### config.mk
export PLATFORM = ihp-sg13g2
export DESIGN_NAME = instr_fetch
export DESIGN_NICKNAME = d
export VERILOG_FILES = /design/src/rtl/instr_fetch.sv
export SDC_FILE = /design/constraint.sdc
export NUM_CORES = 1
export LEC_CHECK = 0
export ABC_AREA = 1
export BUFFER_PORTS_ARGS = -buffer_cell sg13g2_buf_2
export CORE_ASPECT_RATIO = 0.5
export CORE_MARGIN = 35
export CORE_UTILIZATION = 25
export DETAILED_ROUTE_END_ITERATION = 8
export GPL_ROUTABILITY_DRIVEN = 0
export GPL_TIMING_DRIVEN = 0
export PLACE_DENSITY = 0.48
export SETUP_SLACK_MARGIN = 0.5
export SLEW_MARGIN = 25
export SYNTH_ARGS = -nofsm -noshare
export SYNTH_HDL_FRONTEND = slang
export SYNTH_SLANG_ARGS = --single-unit
### constraint.sdc
create_clock -name clk -period 1.7 [get_ports clk]
set_input_delay 0.51 -clock clk [delete_from_list [all_inputs] [get_ports clk]]
set_output_delay 0.51 -clock clk [all_outputs]
set_load 0.02 [all_outputs]
### src/rtl/instr_fetch.sv
// Instruction fetch unit: owns the PC, issues reads to a 1-cycle-latency
// instruction memory and hands {instr, addr} to the decoder via valid/ready.
module instr_fetch #(
  parameter int ADDR_WIDTH = 8,
  parameter int DATA_WIDTH = 32
) (
  input  logic                  clk,
  input  logic                  reset,
  input  logic                  enable,
  input  logic                  jump_en,
  input  logic [ADDR_WIDTH-1:0] jump_addr,
  output logic [ADDR_WIDTH-1:0] mem_addr,
  output logic                  mem_rd_en,
  input  logic [DATA_WIDTH-1:0] mem_data,
  output logic [DATA_WIDTH-1:0] instr_out,
  output logic [ADDR_WIDTH-1:0] instr_addr,
  output logic                  instr_valid,
  input  logic                  instr_ready,
  output logic [ADDR_WIDTH-1:0] ptr_out
);

  logic [ADDR_WIDTH-1:0] pc_q, pc_d;
  logic                  inf_valid_q, inf_valid_d;
  logic [ADDR_WIDTH-1:0] inf_addr_q, inf_addr_d;
  logic                  inf_kill_q, inf_kill_d;
  logic [DATA_WIDTH-1:0] head_dat_q, head_dat_d, tail_dat_q, tail_dat_d;
  logic [ADDR_WIDTH-1:0] head_adr_q, head_adr_d, tail_adr_q, tail_adr_d;
  logic [1:0]            occ_q, occ_d;

  logic       pop, push, issue;
  logic [1:0] base;
  logic [2:0] credit;

  always_comb begin
    pop    = (occ_q != 2'd0) & instr_ready;
    // A return that lands in a jump cycle belongs to the abandoned stream.
    push   = inf_valid_q & ~inf_kill_q & ~jump_en;
    base   = occ_q - {1'b0, pop};
    // Outstanding credit: entries kept after this pop plus the read in flight.
    credit = {1'b0, base} + {2'b00, inf_valid_q};
    issue  = ~reset & enable & ~jump_en & (credit < 3'd2);

    pc_d        = pc_q;
    inf_valid_d = issue;
    inf_addr_d  = inf_addr_q;
    inf_kill_d  = inf_kill_q;
    if (jump_en) begin
      pc_d       = jump_addr;
      inf_kill_d = 1'b1;
    end else if (issue) begin
      pc_d       = pc_q + ADDR_WIDTH'(1);
      inf_addr_d = pc_q;
      inf_kill_d = 1'b0;
    end

    head_dat_d = head_dat_q;
    head_adr_d = head_adr_q;
    tail_dat_d = tail_dat_q;
    tail_adr_d = tail_adr_q;
    if (pop) begin
      head_dat_d = tail_dat_q;
      head_adr_d = tail_adr_q;
    end
    if (push) begin
      if (base == 2'd0) begin
        head_dat_d = mem_data;
        head_adr_d = inf_addr_q;
      end else begin
        tail_dat_d = mem_data;
        tail_adr_d = inf_addr_q;
      end
    end
    occ_d = jump_en ? 2'd0 : base + {1'b0, push};
  end

  always_ff @(posedge clk) begin
    if (reset) begin
      pc_q        <= '0;
      inf_valid_q <= 1'b0;
      inf_addr_q  <= '0;
      inf_kill_q  <= 1'b0;
      head_dat_q  <= '0;
      head_adr_q  <= '0;
      tail_dat_q  <= '0;
      tail_adr_q  <= '0;
      occ_q       <= 2'd0;
    end else begin
      pc_q        <= pc_d;
      inf_valid_q <= inf_valid_d;
      inf_addr_q  <= inf_addr_d;
      inf_kill_q  <= inf_kill_d;
      head_dat_q  <= head_dat_d;
      head_adr_q  <= head_adr_d;
      tail_dat_q  <= tail_dat_d;
      tail_adr_q  <= tail_adr_d;
      occ_q       <= occ_d;
    end
  end

  assign mem_addr    = pc_q;
  assign ptr_out     = pc_q;
  assign mem_rd_en   = issue;
  assign instr_valid = (occ_q != 2'd0);
  assign instr_out   = head_dat_q;
  assign instr_addr  = head_adr_q;

endmodule

Word level (Yosys, flattened, before mapping)
Cells that the tools add are included.
{"block": "op_classes", "bitwise": 10, "n_lt_le_gt_ge": 1, "reduce_logical": 6, "addsub": 4, "muxes": 10}
{"cell": "two-way mux 32 bit", "count": 3}
{"cell": "two-way mux 8 bit", "count": 5}
{"cell": "adder 8 x 1 -> 8 bit (second input constant)", "count": 1}
{"cell": "AND 1 bit", "count": 6}
{"cell": "NOT 1 bit", "count": 4}
{"cell": "AND reduction 2 bit", "count": 2}
{"cell": "nonzero test 2 bit", "count": 2}
{"cell": "adder 2 x 1 -> 3 bit", "count": 1}
{"cell": "less-than comparator 3 x 2 -> 1 bit (second input constant)", "count": 1}
{"cell": "adder 2 x 1 -> 2 bit", "count": 1}
{"cell": "zero test 2 bit", "count": 1}
{"cell": "two-way mux 1 bit", "count": 2}
{"cell": "OR reduction 2 bit", "count": 1}
{"cell": "subtractor 2 x 1 -> 2 bit", "count": 1}
{"block": "word_totals", "elab_cells": 40, "regBits": 100}

Longest topological paths before layout
Gate-level depths: netlist of the first run.
{"block": "logic_depth", "depth_word": 8, "ltp_mapped": 9, "ltp_nobuf": 9}

Worst setup path before layout of the first run
No wires, ideal clock.
{"block": "synth_path", "kind": "input -> output", "startpoint": "input reset", "endpoint": "output mem_rd_en", "path_slack_ps": 223, "stages": 6, "t_arrival_ps": 967, "cell_sequence": "buf_1 nor2_2 nand2_1 nor2_1 nand2_2 inv_2"}
{"block": "synth_via", "elab_chain_len": 4}
{"item": "start: declaration", "line_no": "8", "text": "input logic reset,"}
{"item": "NOT 1 bit", "line_no": "41", "text": "issue = ~reset & enable & ~jump_en & (credit < 3'd2);"}
{"item": "AND 1 bit (3 in a row)", "line_no": "41"}
{"item": "end: declaration", "line_no": "13", "text": "output logic mem_rd_en,"}
No other way between the ends.

Worst setup path after layout of the first run
{"block": "layout_path", "startpoint": "input jump_en", "endpoint": "register pc_q[0], in the netlist mem_addr[0]"}
{"block": "layout_via", "elab_chain_len": 4, "elab_cells_between_ends": 5, "classes_between": "1 x mux; 3 x bitwise; 1 x reduce/logical"}
{"item": "start: declaration", "line_no": "10", "text": "input logic jump_en,"}
{"item": "NOT 1 bit (no source line)"}
{"item": "AND 1 bit (2 in a row)", "line_no": "41"}
{"item": "nonzero test 2 bit (no source line)"}
{"item": "end signal: assignment", "line_no": "88", "text": "pc_q <= pc_d;"}
{"item": "end: declaration", "line_no": "22", "text": "logic [ADDR_WIDTH-1:0] pc_q, pc_d;"}
Parallel ways exist; a longest one is shown, timed or not.
A chain may end at the register's enable or synchronous reset.

==> summary by stage, run 1 <==
STA
The setup-violating endpoint count in the final report is 0. Setup repair after global routing could not meet its margin everywhere. After routing, the total negative slack on setup checks comes to 0 ns.

The final clock period utilization by the worst path is 0.949. On the final layout, the worst clock skew is 0.00635 ns. The smallest clock period supported by the final layout is computed as 1.61 ns. Derived from the worst setup path, the maximum achievable clock frequency is 0.620 GHz.

The final hold violation count is 0. The actual transition at the worst max-transition pin is 0.229 ns. The number of max-fanout violations in the final report is 1. The total count of max-transition violations in the final report is 0. The max-slew headroom at the worst pin is 0.909.

Clock tree
The clock transition at the registers of the reported paths is 0.03 ns. CTS placed an instance of buf_8 at the clock tree root. TritonCTS built the clock tree. For this design, the sink count on the clock tree is 100. The H-tree was split into 4 levels.

The later pin in the worst-skew pair is clocked with a latency of 0.30 ns. The deepest clock path buffer count is 2. The number of clock buffers added by TritonCTS is 17.

Route
The routed via count divided by cell count is 5.19. The number of DRC violations after detailed routing is 0. The first routing iteration left 212 violations. The total vias in the final route is 4400. The routed wire length per instance is 28.3 um. In this run the remaining antenna-violating nets after routing total 0. The detailed-router iteration count before antenna repair is 4. Wires add up to 24000 um.

Power and ir drop
The worst-case IR drop observed on VDD is 0.0107 V. In this run the power density over the cells is 454 nW/um2. For this design the static power due to leakage is 1400 nW.

The total design power is 5.87 mW.

Critical path
Together, buffers and inverters on the worst path number 16. In this run the critical register-to-register path is launched from occ_q[0]$_SDFF_PP0_. Along the worst path, the maximum fanout reaches 2.

For the worst setup path, the data arrival time is 1.77 ns. The worst register-to-register path has a setup slack of 0.17 ns. The critical path goes through buf_16 -> buf_16 -> nor2_2 -> buf_1 -> buf_1 -> buf_1 -> buf_1 -> buf_1 -> buf_1 -> buf_1 -> buf_1 -> buf_1 -> buf_2 -> buf_2 -> buf_1 -> buf_2 -> inv_2 -> a221oi_1. The worst setup path is launched from an input pin. Counting stages on the worst path, the most repeated cell is buf_1. The type of element capturing the critical path is a flop. For this design, the slowest cell found on the critical path is a221oi_1. The count of cells along the worst register-to-register path is 16. STA puts the critical path data required time at 1.86 ns.

The family of cells with the greatest summed delay on the critical path is buffers and inverters. The startpoint-to-endpoint class of the critical path is input pin to flop. The critical path's largest stage delay is 0.14 ns. The endpoint of the most critical register-to-register path is mem_addr[6]$_SDFFE_PP0P_.

Synth
The share of the Yosys chip area taken by registers is 0.564. The number of warning messages in the yosys log is 1. The synthesized cell area is 8690 um2.

In the synthesized netlist, the number of instances is 533. The average size of a mapped cell is 16.3 um2. The area fraction of the dominant cell type after synthesis is 0.564. The post-synthesis register bit count is 100. By area the synthesized netlist is led by dfrbpq_1 56%, a21oi_1 9.9%, a221oi_1 6.9%. The netlist uses 25 different library cells. The top cell type by total area after synthesis is dfrbpq_1.

Status
The checks that failed: fanout limit. The flow ran to the end, but the final reports show violations.

Global routing
The number of antenna violations at the first check in global routing was 0. For this run the aggregate overflow at the end of global routing stands at 0. The largest net degree at the start of global routing is 17. In the global route stage, overall resource usage came out at 0.0455.

The first global-routing pass estimated 34700 um of wire. The number of global-route vias before repair is 4534.

Layout
After the last flow step, the layout net total stands at 883. The antenna diode count is 0. From synthesis to final layout, the design area changed by 48.9%. The top cell types in the final layout, fill and taps aside, are 127 x buf_2, 100 x inv_1, 100 x tiehi, 93 x dfrbpq_1, 86 x a21oi_1. The most common cell after layout, fill and taps aside is buf_2.

The fraction of layout cells with a size suffix above 1 is 0.287. After the flow finishes, the layout carries non-filler instances totaling 848.

Floorplan
During I/O placement, the number of pins put on the boundary was 103. The floorplan die width is 334 um. For this configuration, the core starts out at a cell density of 0.256. The row count is 34. For this floorplan the total number of well-tap instances is 0.

The region available for standard cell placement spans 33900 um2. The floorplan die area is 67300 um2. The die is 202 um tall.

Place
Buffers placed on the I/O ports in this run total 100. The detailed placement HPWL is 18000 um. The number of placed instances, taps included, is 769.

Hold path
The endpoint of the worst hold path is tail_dat_q[19]$_SDFFE_PP0P_. The worst hold path begins at tail_dat_q[19]$_SDFFE_PP0P_. The path class of the tightest hold or removal check is flop to flop.

The number of stages on the worst hold path is 2.

Flow run
The max-capacitance violation count is 0.
where the power goes:
group	switching (mW)	total, mW	internal, mW
combinational	0.222	0.430	0.208
sequential	0.0219	3.27	3.25
clock	0.739	2.17	1.43
total	0.983	5.87	4.89
cells by family (layout without fill, tap and decap cells):
logic type,after synthesis,after routing,share of synthesized area
simple gates,91,91,0.0817
flops,100,100,0.564
other cells,1,100,0.000836
buf+inv,147,363,0.122
xor+xnor,3,3,0.00501
compound gates,191,191,0.226
sequential cells by signal, summed over array words and instances (netlist names):
register     count
instr_out       32
tail_dat_q      32
inf_addr_q       8
instr_addr       8
mem_addr         8
tail_adr_q       8
occ_q            2
inf_kill_q       1
inf_valid_q      1
per-stage QoR:
step	setup WS [ns]	instance area (um2)	util	hold WS (ns)
global placement	0.0790	10400	0.308	0.276
floorplan	0.296	9510	-	0.266
finish	0.0860	12900	0.382	0.285
detailed placement	-0.233	10700	0.316	0.279
CTS	0.177	12300	0.364	0.287
global route	0.0264	12900	0.382	0.297
how the worst max path moves through the flow:
stage / start / endpoint / slack, ns / cells after the start
after floorplan: reset / mem_rd_en / 0.30 / 6
after global placement: instr_ready / mem_rd_en / 0.08 / 8
after detailed placement: jump_en / inf_addr_q[6]$_SDFFE_PP0P_ / -0.23 / 12
after CTS: jump_en / mem_rd_en / 0.18 / 8
after global routing: jump_en / mem_addr[0]$_SDFFE_PP0P_ / 0.03 / 18
final: jump_en / mem_addr[0]$_SDFFE_PP0P_ / 0.09 / 18
worst reg2reg max path, stage delays in order, from the launching register on:
cell and delay [ns]:
dfrbpq_1 0.21, inv_2 0.05, nand3_1 0.10, nand2_2 0.06, nand2_2 0.05, nand2_2 0.06, buf_1 0.08, buf_2 0.08
buf_1 0.06, buf_1 0.06, buf_1 0.07, buf_2 0.09, buf_1 0.09, nand2b_2 0.13, o21ai_1 0.12, nor2b_1 0.05
nor2_1 0.05
per-layer routing:
layer	vias up	GRT usage	wire, um
Metal5	-	0	39
Metal4	2	0	340
Metal3	66	0.0639	9030
Metal2	1952	0.124	14600
Metal1	2380	-	-
Yosys cell counts, drive strengths merged:
library cell,n
a21oi,96
a221oi,41
a22oi,3
buf,51
dfrbpq,100
inv,96
nand2,61
nand2b,1
nand3,5
nand4,1
nor2,15
nor2b,4
nor3,4
o21ai,51
tiehi,1
xnor2,2
xor2,1
timing repair:
action                     CTS  global route
hold buffers                 0             0
pin swaps                   13            18
setup endpoints to repair  102           110
resized for setup           87            65
setup buffers               34            16
gates cloned                 0             0
final cells by class:
cell class                 instances  area [um2]
buffer                            51         749
clock buffer                      17         749
clock inverter                    12        65.3
fill                            2166       20900
inverter                          96         544
multi-input combinational        285        2830
sequential                       100        4910
tie                              100         726
timing repair buffer             187        2350
(Power assumes the default switching activity.)
==> run 2, diff against run 1 <==
--- a/config.mk
+++ b/config.mk
@@ -5,7 +5,6 @@
 export SDC_FILE = /design/constraint.sdc
 export NUM_CORES = 1
 export LEC_CHECK = 0
-export ABC_AREA = 1
 export BUFFER_PORTS_ARGS = -buffer_cell sg13g2_buf_2
 export CORE_ASPECT_RATIO = 0.5
 export CORE_MARGIN = 35
@@ -13,7 +12,7 @@
 export DETAILED_ROUTE_END_ITERATION = 8
 export GPL_ROUTABILITY_DRIVEN = 0
 export GPL_TIMING_DRIVEN = 0
-export PLACE_DENSITY = 0.48
+export PLACE_DENSITY = 0.42
 export SETUP_SLACK_MARGIN = 0.5
 export SLEW_MARGIN = 25
 export SYNTH_ARGS = -nofsm -noshare
==> run 2 against run 1 <==
Against the previous run:
- flip-flop and latch count stayed put
- the flow still finishes with violations (fanout limit)
- core utilization is 0.47 points lower
- clock-buffer cell count stayed put
==> summary by stage, run 2 <==
Synth
After synthesis, the most frequently instantiated cells are 100 x dfrbpq_1, 83 x nor2_2, 67 x nand2_1, 52 x a21oi_1. The synthesized cell area is 10000 um2 (+15%). After synthesis, the largest family of logic cells by area is simple AND/OR/NAND/NOR gates.

The post-synthesis register bit count is 100 (unchanged). The cell count after synthesis came to 531 (-0.38%). The average size of a mapped cell is 18.8 um2 (+16%). Of all cell types, the one taking the most synthesized area is dfrbpq_1.

The most instantiated library cell after synthesis is dfrbpq_1. The flip-flop cell with the highest count after synthesis is dfrbpq_1. The fraction of the mapped netlist area in simple logic gates is 0.268 (+0.186). The part of the Yosys area used for sequential elements is 0.490 (-0.0743). Sorting the synthesized cells by area gives the leading types as dfrbpq_1 49%, nor2_2 9.0%, mux2_1 7.3%. The xor/xnor share of the synthesized area is 0.0102 (+0.00514).

The number of warning messages in the yosys log came to 1 (unchanged). The share of cell area taken by muxes after synthesis was 0.0726 (+0.0726). The area fraction of the dominant cell type after synthesis is 0.490 (-0.0743).

The distinct cell type count of the synthesized netlist is 37 (+48%). The fraction of the mapped netlist area in compound gates is 0.0800 (-0.146).

Layout
The final cell area excluding filler cells is 14500 um2 (+12%). The final cell utilization of the core is 0.377 (-0.00471). The antenna diode count is 0 (unchanged). From synthesis to final layout, the design area changed by 45.0%. The final cell count without fillers is 836 (-1.4%).

The layout net count is 871 (-1.4%). In the layout the commonest cells are 111 x buf_2, 100 x tiehi, 94 x dfrbpq_1, 84 x nor2_2, 55 x nand2_1. The most common cell after layout, fill and taps aside is buf_2. The fraction of layout cells with a size suffix above 1 was 0.496 (+0.210).

Hold path
The endpoint of the worst hold path is tail_adr_q[4]$_SDFFE_PP0P_. The class of the tightest hold or removal check is flop to flop. The number of stages on the worst hold path was 2 (unchanged). In this run the most critical hold path is launched from tail_adr_q[4]$_SDFFE_PP0P_.

Route
The detailed-router iteration count before antenna repair is 4 (unchanged). The detailed router's first-iteration violation count is 118 (-44%). The number of nets still failing antenna checks after routing is 0 (unchanged). The routed via count divided by cell count is 5.09 (-2.0%). The number of DRC violations after detailed routing is 0 (unchanged).

The total vias in the final route is 4252 (-3.4%). The routed wire length per instance is 30.1 um (+6.1%). The final wirelength is 25100 um (+4.6%).

STA
Setup repair after global routing could not meet its margin everywhere. The setup-violating endpoint count in the final report came to 0 (unchanged). The achievable clock frequency is 0.603 GHz (-2.7%).

The total count of max-transition violations in the final report is 0 (unchanged). The actual transition at the worst max-transition pin came to 0.278 ns (+0.0491 ns). The final clock period utilization by the worst path is 0.976 (+0.0264).

The final hold violation count is 0 (unchanged). The number of max-fanout violations in the final report is 1 (unchanged). The shortest clock period the worst path allows after layout is 1.66 ns (+0.0449 ns). The max-slew headroom at the worst pin is 0.889 (-0.0196). The largest clock skew in the final design is 0.00335 ns (-0.00300 ns).

Place
The detailed placement HPWL was 19300 um (+7.1%). The count of placed standard cells including taps came to 764 (-0.65%). The cell area after placement is 12000 um2 (+12%).

The count of input and output buffers is 100 (unchanged).

Power and ir drop
The static leakage is 1620 nW (+16%). The maximum ir drop on the vdd rail is 0.00842 V (-21%). The ratio of total power to cell area is 407 nW/um2 (-10%).

Flow run
The max-capacitance violation count is 0 (unchanged).

Critical path
The count of cells along the worst register-to-register path is 16 (unchanged). The endpoint identified for the worst register-to-register timing path is tail_dat_q[16]$_SDFFE_PP0P_. The slowest stage of the critical path belongs to the cell or2_1. The most critical setup path has its startpoint at instr_ready.

Walking the worst path, the cells encountered are buf_16 -> nor2b_2 -> or2_1 -> buf_8 -> a21o_1 -> buf_8 -> buf_16 -> inv_8 -> buf_16. The worst-case register-to-register setup slack was 0.13 ns (-0.04 ns). The worst setup path is of the input pin to output pin kind. The data required time at the worst endpoint is 1.19 ns (-0.67 ns). The endpoint arrival time on the critical path is 1.15 ns (-0.62 ns). STA classifies the critical path endpoint as an output pin. The critical-path maximum fanout was 4 (+2). The kind of launch point of the worst setup path is an input pin. The startpoint identified for the worst register-to-register timing path is occ_q[0]$_SDFF_PP0_.

Counting stages on the worst path, the most repeated cell is buf_16. The critical path's largest stage delay is 0.12 ns (-0.02 ns).

Floorplan
The initial standard-cell utilization of the core came to 0.260 (+0.00354). The I/O pin count is 103 (unchanged). The tap cell count is 0 (unchanged). The die height is 211 um (+4.8%). The floorplan die width is 353 um (+5.8%). The floorplan die area came to 74600 um2 (+11%). The core area is 38500 um2 (+14%). The row count was 36 (+5.9%).

Global routing
The global-route usage over all layers is 0.0434 (-0.00219). The overall overflow remaining after global route is 0 (unchanged). The number of antenna violations at the first check in global routing is 0 (unchanged). The largest net degree at the start of global routing is 17 (unchanged).

The global-route wire length before repair came to 36100 um (+4.0%). The number of global-route vias before repair is 4648 (+2.5%).

Clock tree
TritonCTS built the clock tree. The CTS H-tree depth was 4 (unchanged). The clock latency at the later pin of the worst-skew pair is 0.22 ns (-0.08 ns). The clock transition at the registers of the reported paths was 0.03 ns (about the same). The cell sitting at the root of the clock tree is a buf_16.

The deepest clock path buffer count is 2 (unchanged). The number of hold-repair buffers added at the cts stage is 0 (unchanged). The clock buffer count from CTS is 17 (unchanged). The CTS sink count came to 100 (unchanged).

Status
The checks that failed: fanout limit. The run finished, with violations left.
## run 2: cell types whose count changed after synthesis, sizes merged, moves of 4 or more
| cell | delta |
|---|---|
| nand2 | +37 |
| mux2 | +40 |
| inv | -91 |
| nor3 | +37 |
| a21oi | -32 |
| or2 | +4 |
| a221oi | -40 |
| nor2 | +73 |
| o21ai | -40 |
## run 2: what timing repair did
item	4_1_cts	5_1_grt
setup buffers	20	23
pin swaps	7	9
gates cloned	0	0
gates resized for setup	103	56
setup endpoints to repair	97	100
## run 2: kinds of logic after synthesis
| kind of cell | Yosys count |
|---|---|
| multiplexers | 40 |
| XOR/XNOR | 7 |
| other | 1 |
| buffers and inverters | 54 |
| AO/OA/AOI/OAI | 79 |
| AND/OR/NAND/NOR | 250 |
| flip-flops | 100 |
## run 2: final cells by class
| type | count | area (um2) |
|---|---|---|
| Fill cell | 2401 | 24000 |
| Buffer | 49 | 971 |
| Timing Repair Buffer | 177 | 2540 |
| Clock buffer | 17 | 771 |
| Sequential cell | 100 | 4910 |
| Tie cell | 100 | 726 |
| Inverter | 5 | 52.6 |
| Clock inverter | 12 | 65.3 |
| Multi-Input combinational cell | 376 | 4470 |
## run 2: power by group
group	internal (mW)	total [mW]	switching [mW]
Combinational	0.180	0.401	0.222
Sequential	3.25	3.27	0.0248
Clock	1.46	2.23	0.761
Total	4.89	5.90	1.01
## run 2: worst max path at each step
stage	endpoint	cells past startpoint
after floorplan	mem_rd_en	6
after global placement	mem_rd_en	8
after detailed placement	mem_rd_en	9
after CTS	mem_rd_en	9
after global routing	mem_rd_en	9
final	mem_rd_en	9
## run 2: critical path, delay by kind of cell
kind | cells | cell delay (ns)
AO/OA/AOI/OAI | 1 | 0.12
AND/OR/NAND/NOR | 2 | 0.15
buffers and inverters | 6 | 0.36
## run 2: through the flow
step	TNS (ns)	setup slack [ns]	power, mW	hold slack (ns)
2_1_floorplan	0	0.203	3.49	0.277
4_1_cts	0	0.0198	5.96	0.298
5_1_grt	-0.00520	-0.00520	6.09	0.311
3_5_place_dp	-4.70	-0.286	3.65	0.290
6_report	0	0.0411	5.90	0.296
3_3_place_gp	-0.0682	-0.0682	3.64	0.288
## run 2: metal layers
| layer | up-vias | wire length, um | global-route usage | part of all wire |
|---|---|---|---|---|
| Metal5 | - | 0 | 0 | 0 |
| Metal2 | 1870 | 15400 | 0.114 | 0.61 |
| Metal1 | 2351 | - | - | - |
| Metal3 | 31 | 9600 | 0.0650 | 0.38 |
| Metal4 | 0 | 149 | 0 | 0.0059 |
==> run 3, diff against run 2 <==
--- a/config.mk
+++ b/config.mk
@@ -12,8 +12,8 @@
 export DETAILED_ROUTE_END_ITERATION = 8
 export GPL_ROUTABILITY_DRIVEN = 0
 export GPL_TIMING_DRIVEN = 0
-export PLACE_DENSITY = 0.42
 export SETUP_SLACK_MARGIN = 0.5
+export SKIP_CTS_REPAIR_TIMING = 1
 export SLEW_MARGIN = 25
 export SYNTH_ARGS = -nofsm -noshare
 export SYNTH_HDL_FRONTEND = slang
==> run 3 against run 2 <==
Against the previous run:
- largest cell class unchanged
- via count grew 1.4%
- core utilization is 0.35 points higher
- clock skew up 0.016 ns
- the flow finishes with violations (fanout limit, setup timing)
- wire length shrank 3.6%
==> summary by stage, run 3 (same netlist as run 2, synthesis figures left out) <==
Layout
Relative to the synthesized area, the layout overhead comes to 46.4%. In the layout the commonest cells are 112 x buf_2, 100 x tiehi, 97 x dfrbpq_1, 84 x nor2_2, 79 x nand2_2. The fraction of layout cells with a size suffix above 1 is 0.537 (+0.0408).

The final cell count without fillers is 832 (-0.48%). The number of filler instances in the final layout was 2349 (-2.2%). The final cell utilization of the core is 0.381 (+0.00354).

The layout net count came to 867 (-0.46%). Leaving out fill and tap cells, the most frequent cell in the layout is buf_2. The antenna diode count came to 0 (unchanged).

Route
The routed wire length per instance is 29.1 um (-3.2%). The total Metal4 wirelength after detailed routing is 246 um (+65%). The detailed-router iteration count before antenna repair is 4 (unchanged). The total vias in the final route is 4311 (+1.4%). The routed via count divided by cell count came to 5.18 (+1.9%). The Metal3 wire length is 7960 um (-17%). The number of nets still failing antenna checks after routing is 0 (unchanged). The number of DRC violations after detailed routing is 0 (unchanged). The detailed router's first-iteration violation count was 202 (+71%).

The final wirelength is 24200 um (-3.6%). The detailed-routing wirelength on Metal2 is 16000 um (+4.1%).

Floorplan
The row count is 36 (unchanged). The I/O pin count is 103 (unchanged). The floorplan die width was 353 um (unchanged).

The floorplan die area is 74600 um2 (unchanged). The core area is 38500 um2 (unchanged). The initial standard-cell utilization of the core is 0.260 (unchanged). The die height is 211 um (unchanged). The tap cell count is 0 (unchanged).

STA
The max-slew headroom at the worst pin was 0.887 (-0.00216). The shortest clock period the worst path allows after layout is 1.70 ns (+0.0418 ns). The number of max-fanout violations in the final report is 1 (unchanged). The achievable clock frequency is 0.588 GHz (-2.5%). The worst-case hold slack came to 0.293 ns (-0.00239 ns). The setup-violating endpoint count in the final report is 1 (+1).

The final hold violation count is 0 (unchanged). The final clock period utilization by the worst path was 1.00 (+0.0246). Setup repair after global routing could not meet its margin everywhere. The largest clock skew in the final design is 0.0189 ns (+0.0155 ns). The total count of max-transition violations in the final report is 0 (unchanged). The actual transition at the worst max-transition pin is 0.284 ns (+0.00542 ns). The worst setup margin is -0.000768 ns (-0.0418 ns).

Clock tree
The clock buffer count from CTS is 17 (unchanged). The clock latency at the later pin of the worst-skew pair is 0.23 ns (about the same). The clock transition at the registers of the reported paths is 0.03 ns (about the same). The TritonCTS clock tree is done. The CTS sink count came to 100 (unchanged).

The deepest clock path buffer count is 2 (unchanged). The CTS H-tree depth is 4 (unchanged). The root cell of the clock tree is buf_16.

Global routing
The global-route wire length before repair is 32800 um (-8.9%). The global-route usage over all layers is 0.0388 (-0.00456). The largest net degree at the start of global routing is 17 (unchanged). The number of global-route vias before repair is 4256 (-8.4%). The number of antenna violations at the first check in global routing is 0 (unchanged).

The overall overflow remaining after global route is 0 (unchanged).

Critical path
The slowest stage of the critical path belongs to the cell or2_1. The type of element capturing the critical path is an output pin. The total buffers and inverters traversed by the critical path is 6 (unchanged).

The worst-case register-to-register setup slack is 0.35 ns (+0.22 ns). Walking the worst path, the cells encountered are buf_16 -> nor2b_2 -> or2_1 -> buf_8 -> a21o_1 -> buf_8 -> buf_16 -> inv_8 -> buf_16. The endpoint arrival time on the critical path is 1.19 ns (+0.04 ns). The critical-path maximum fanout is 7 (+3). In this run the worst setup path terminates at mem_rd_en. The critical path's largest stage delay is 0.11 ns (about the same). By startpoint and endpoint, the worst setup path is classified as input pin to output pin. By instance count, the cell type seen most on the critical path is buf_16. The family of cells with the greatest summed delay on the critical path is buffers and inverters.

The data required time at the worst endpoint was 1.19 ns (about the same). STA classifies the critical path startpoint as an input pin. The count of cells along the worst register-to-register path is 12 (-4). In this run the critical register-to-register path is launched from occ_q[0]$_SDFF_PP0_. The endpoint of the most critical register-to-register path is instr_addr[7]$_SDFF_PP0_. The most critical setup path has its startpoint at instr_ready. The critical path depth was 9 (unchanged).

Place
The count of input and output buffers is 100 (unchanged). The detailed placement HPWL was 18500 um (-4.2%). The count of placed standard cells including taps is 764 (unchanged).

Power and ir drop
The cell-internal power is 4.89 mW (about the same). The static leakage is 1620 nW (about the same). The maximum ir drop on the vdd rail is 0.00578 V (-31%).

The switching component of the power is 976 uW (-3.1%). The sequential fraction of design power came to 0.557 (+0.002). The fraction of power consumed by the clock network was 0.374 (-0.003). The relative contribution of combinational cells to total power is 0.069 (about the same).

The net switching fraction of the power came to 0.166 (-0.00433). The ratio of total power to cell area was 401 nW/um2 (-1.5%).

Status
The checks that failed: fanout limit, setup timing. The flow ran to the end, but the final reports show violations.

Hold path
In this run the worst hold path is classified as flop to flop.

Flow run
The max-capacitance violation count is 0 (unchanged).
run 3: cell count changes in the layout (fill, tap and decap cells not counted), sizes merged:
cell and delta:
buf -4
run 3: worst min-delay path by stage:
stage,from,endpoint,slack (ns),cells past startpoint
6_report,tail_dat_q[20]$_SDFFE_PP0P_,tail_dat_q[20]$_SDFFE_PP0P_,0.29,2
5_1_grt,inf_addr_q[5]$_SDFFE_PP0P_,tail_adr_q[5]$_SDFFE_PP0P_,0.27,2
4_1_cts,tail_dat_q[21]$_SDFFE_PP0P_,tail_dat_q[21]$_SDFFE_PP0P_,0.30,2
3_5_place_dp,tail_dat_q[21]$_SDFFE_PP0P_,tail_dat_q[21]$_SDFFE_PP0P_,0.29,2
3_3_place_gp,tail_dat_q[0]$_SDFFE_PP0P_,tail_dat_q[0]$_SDFFE_PP0P_,0.29,2
2_1_floorplan,tail_dat_q[0]$_SDFFE_PP0P_,tail_dat_q[0]$_SDFFE_PP0P_,0.28,2
run 3: area by class of cell:
cell class / count / area [um2] / share of cell area
tie: 100 / 726 / 0.0496
timing repair buffer: 173 / 2410 / 0.164
sequential: 100 / 4900 / 0.335
clock inverter: 12 / 65.3 / 0.00446
buffer: 49 / 1060 / 0.0725
multi-input combinational: 376 / 4650 / 0.318
inverter: 5 / 52.6 / 0.00359
clock buffer: 17 / 771 / 0.0527
run 3: per-stage QoR:
step                worst slack [ns]  total power, mW  instance area, um2    TNS, ns
floorplan                      0.203             3.49               10900          0
global placement             -0.0376             3.63               11800    -0.0376
detailed placement            -0.278             3.64               12000      -1.70
CTS                           -0.290             5.85               12900     -0.290
global route                 -0.0480             6.03               14600    -0.0480
finish                     -0.000768             5.87               14600  -0.000768
run 3: worst reg2reg max path, stage by stage, from the launching register on:
cell and delay, ns:
dfrbpq_1 0.21, nor2b_2 0.11, or2_1 0.13, buf_8 0.09, buf_1 0.08, buf_1 0.08, nor2_2 0.10, buf_8 0.11
buf_8 0.07, buf_16 0.07, buf_16 0.07, nor2_2 0.04, nor3_2 0.07
run 3: layer usage:
metal / global-route usage / part of all wire
Metal5: 0 / 0.00054
Metal4: 0 / 0.010
Metal3: 0.0497 / 0.33
Metal2: 0.112 / 0.66
run 3: power groups by stage:
stage	logic [mW]	clock network [mW]	registers, mW
after detailed placement	0.348	0	3.30
after CTS	0.349	2.23	3.27
after global placement	0.334	0	3.29
after floorplan	0.182	0	3.31
after global routing	0.437	2.32	3.27
final	0.404	2.19	3.27
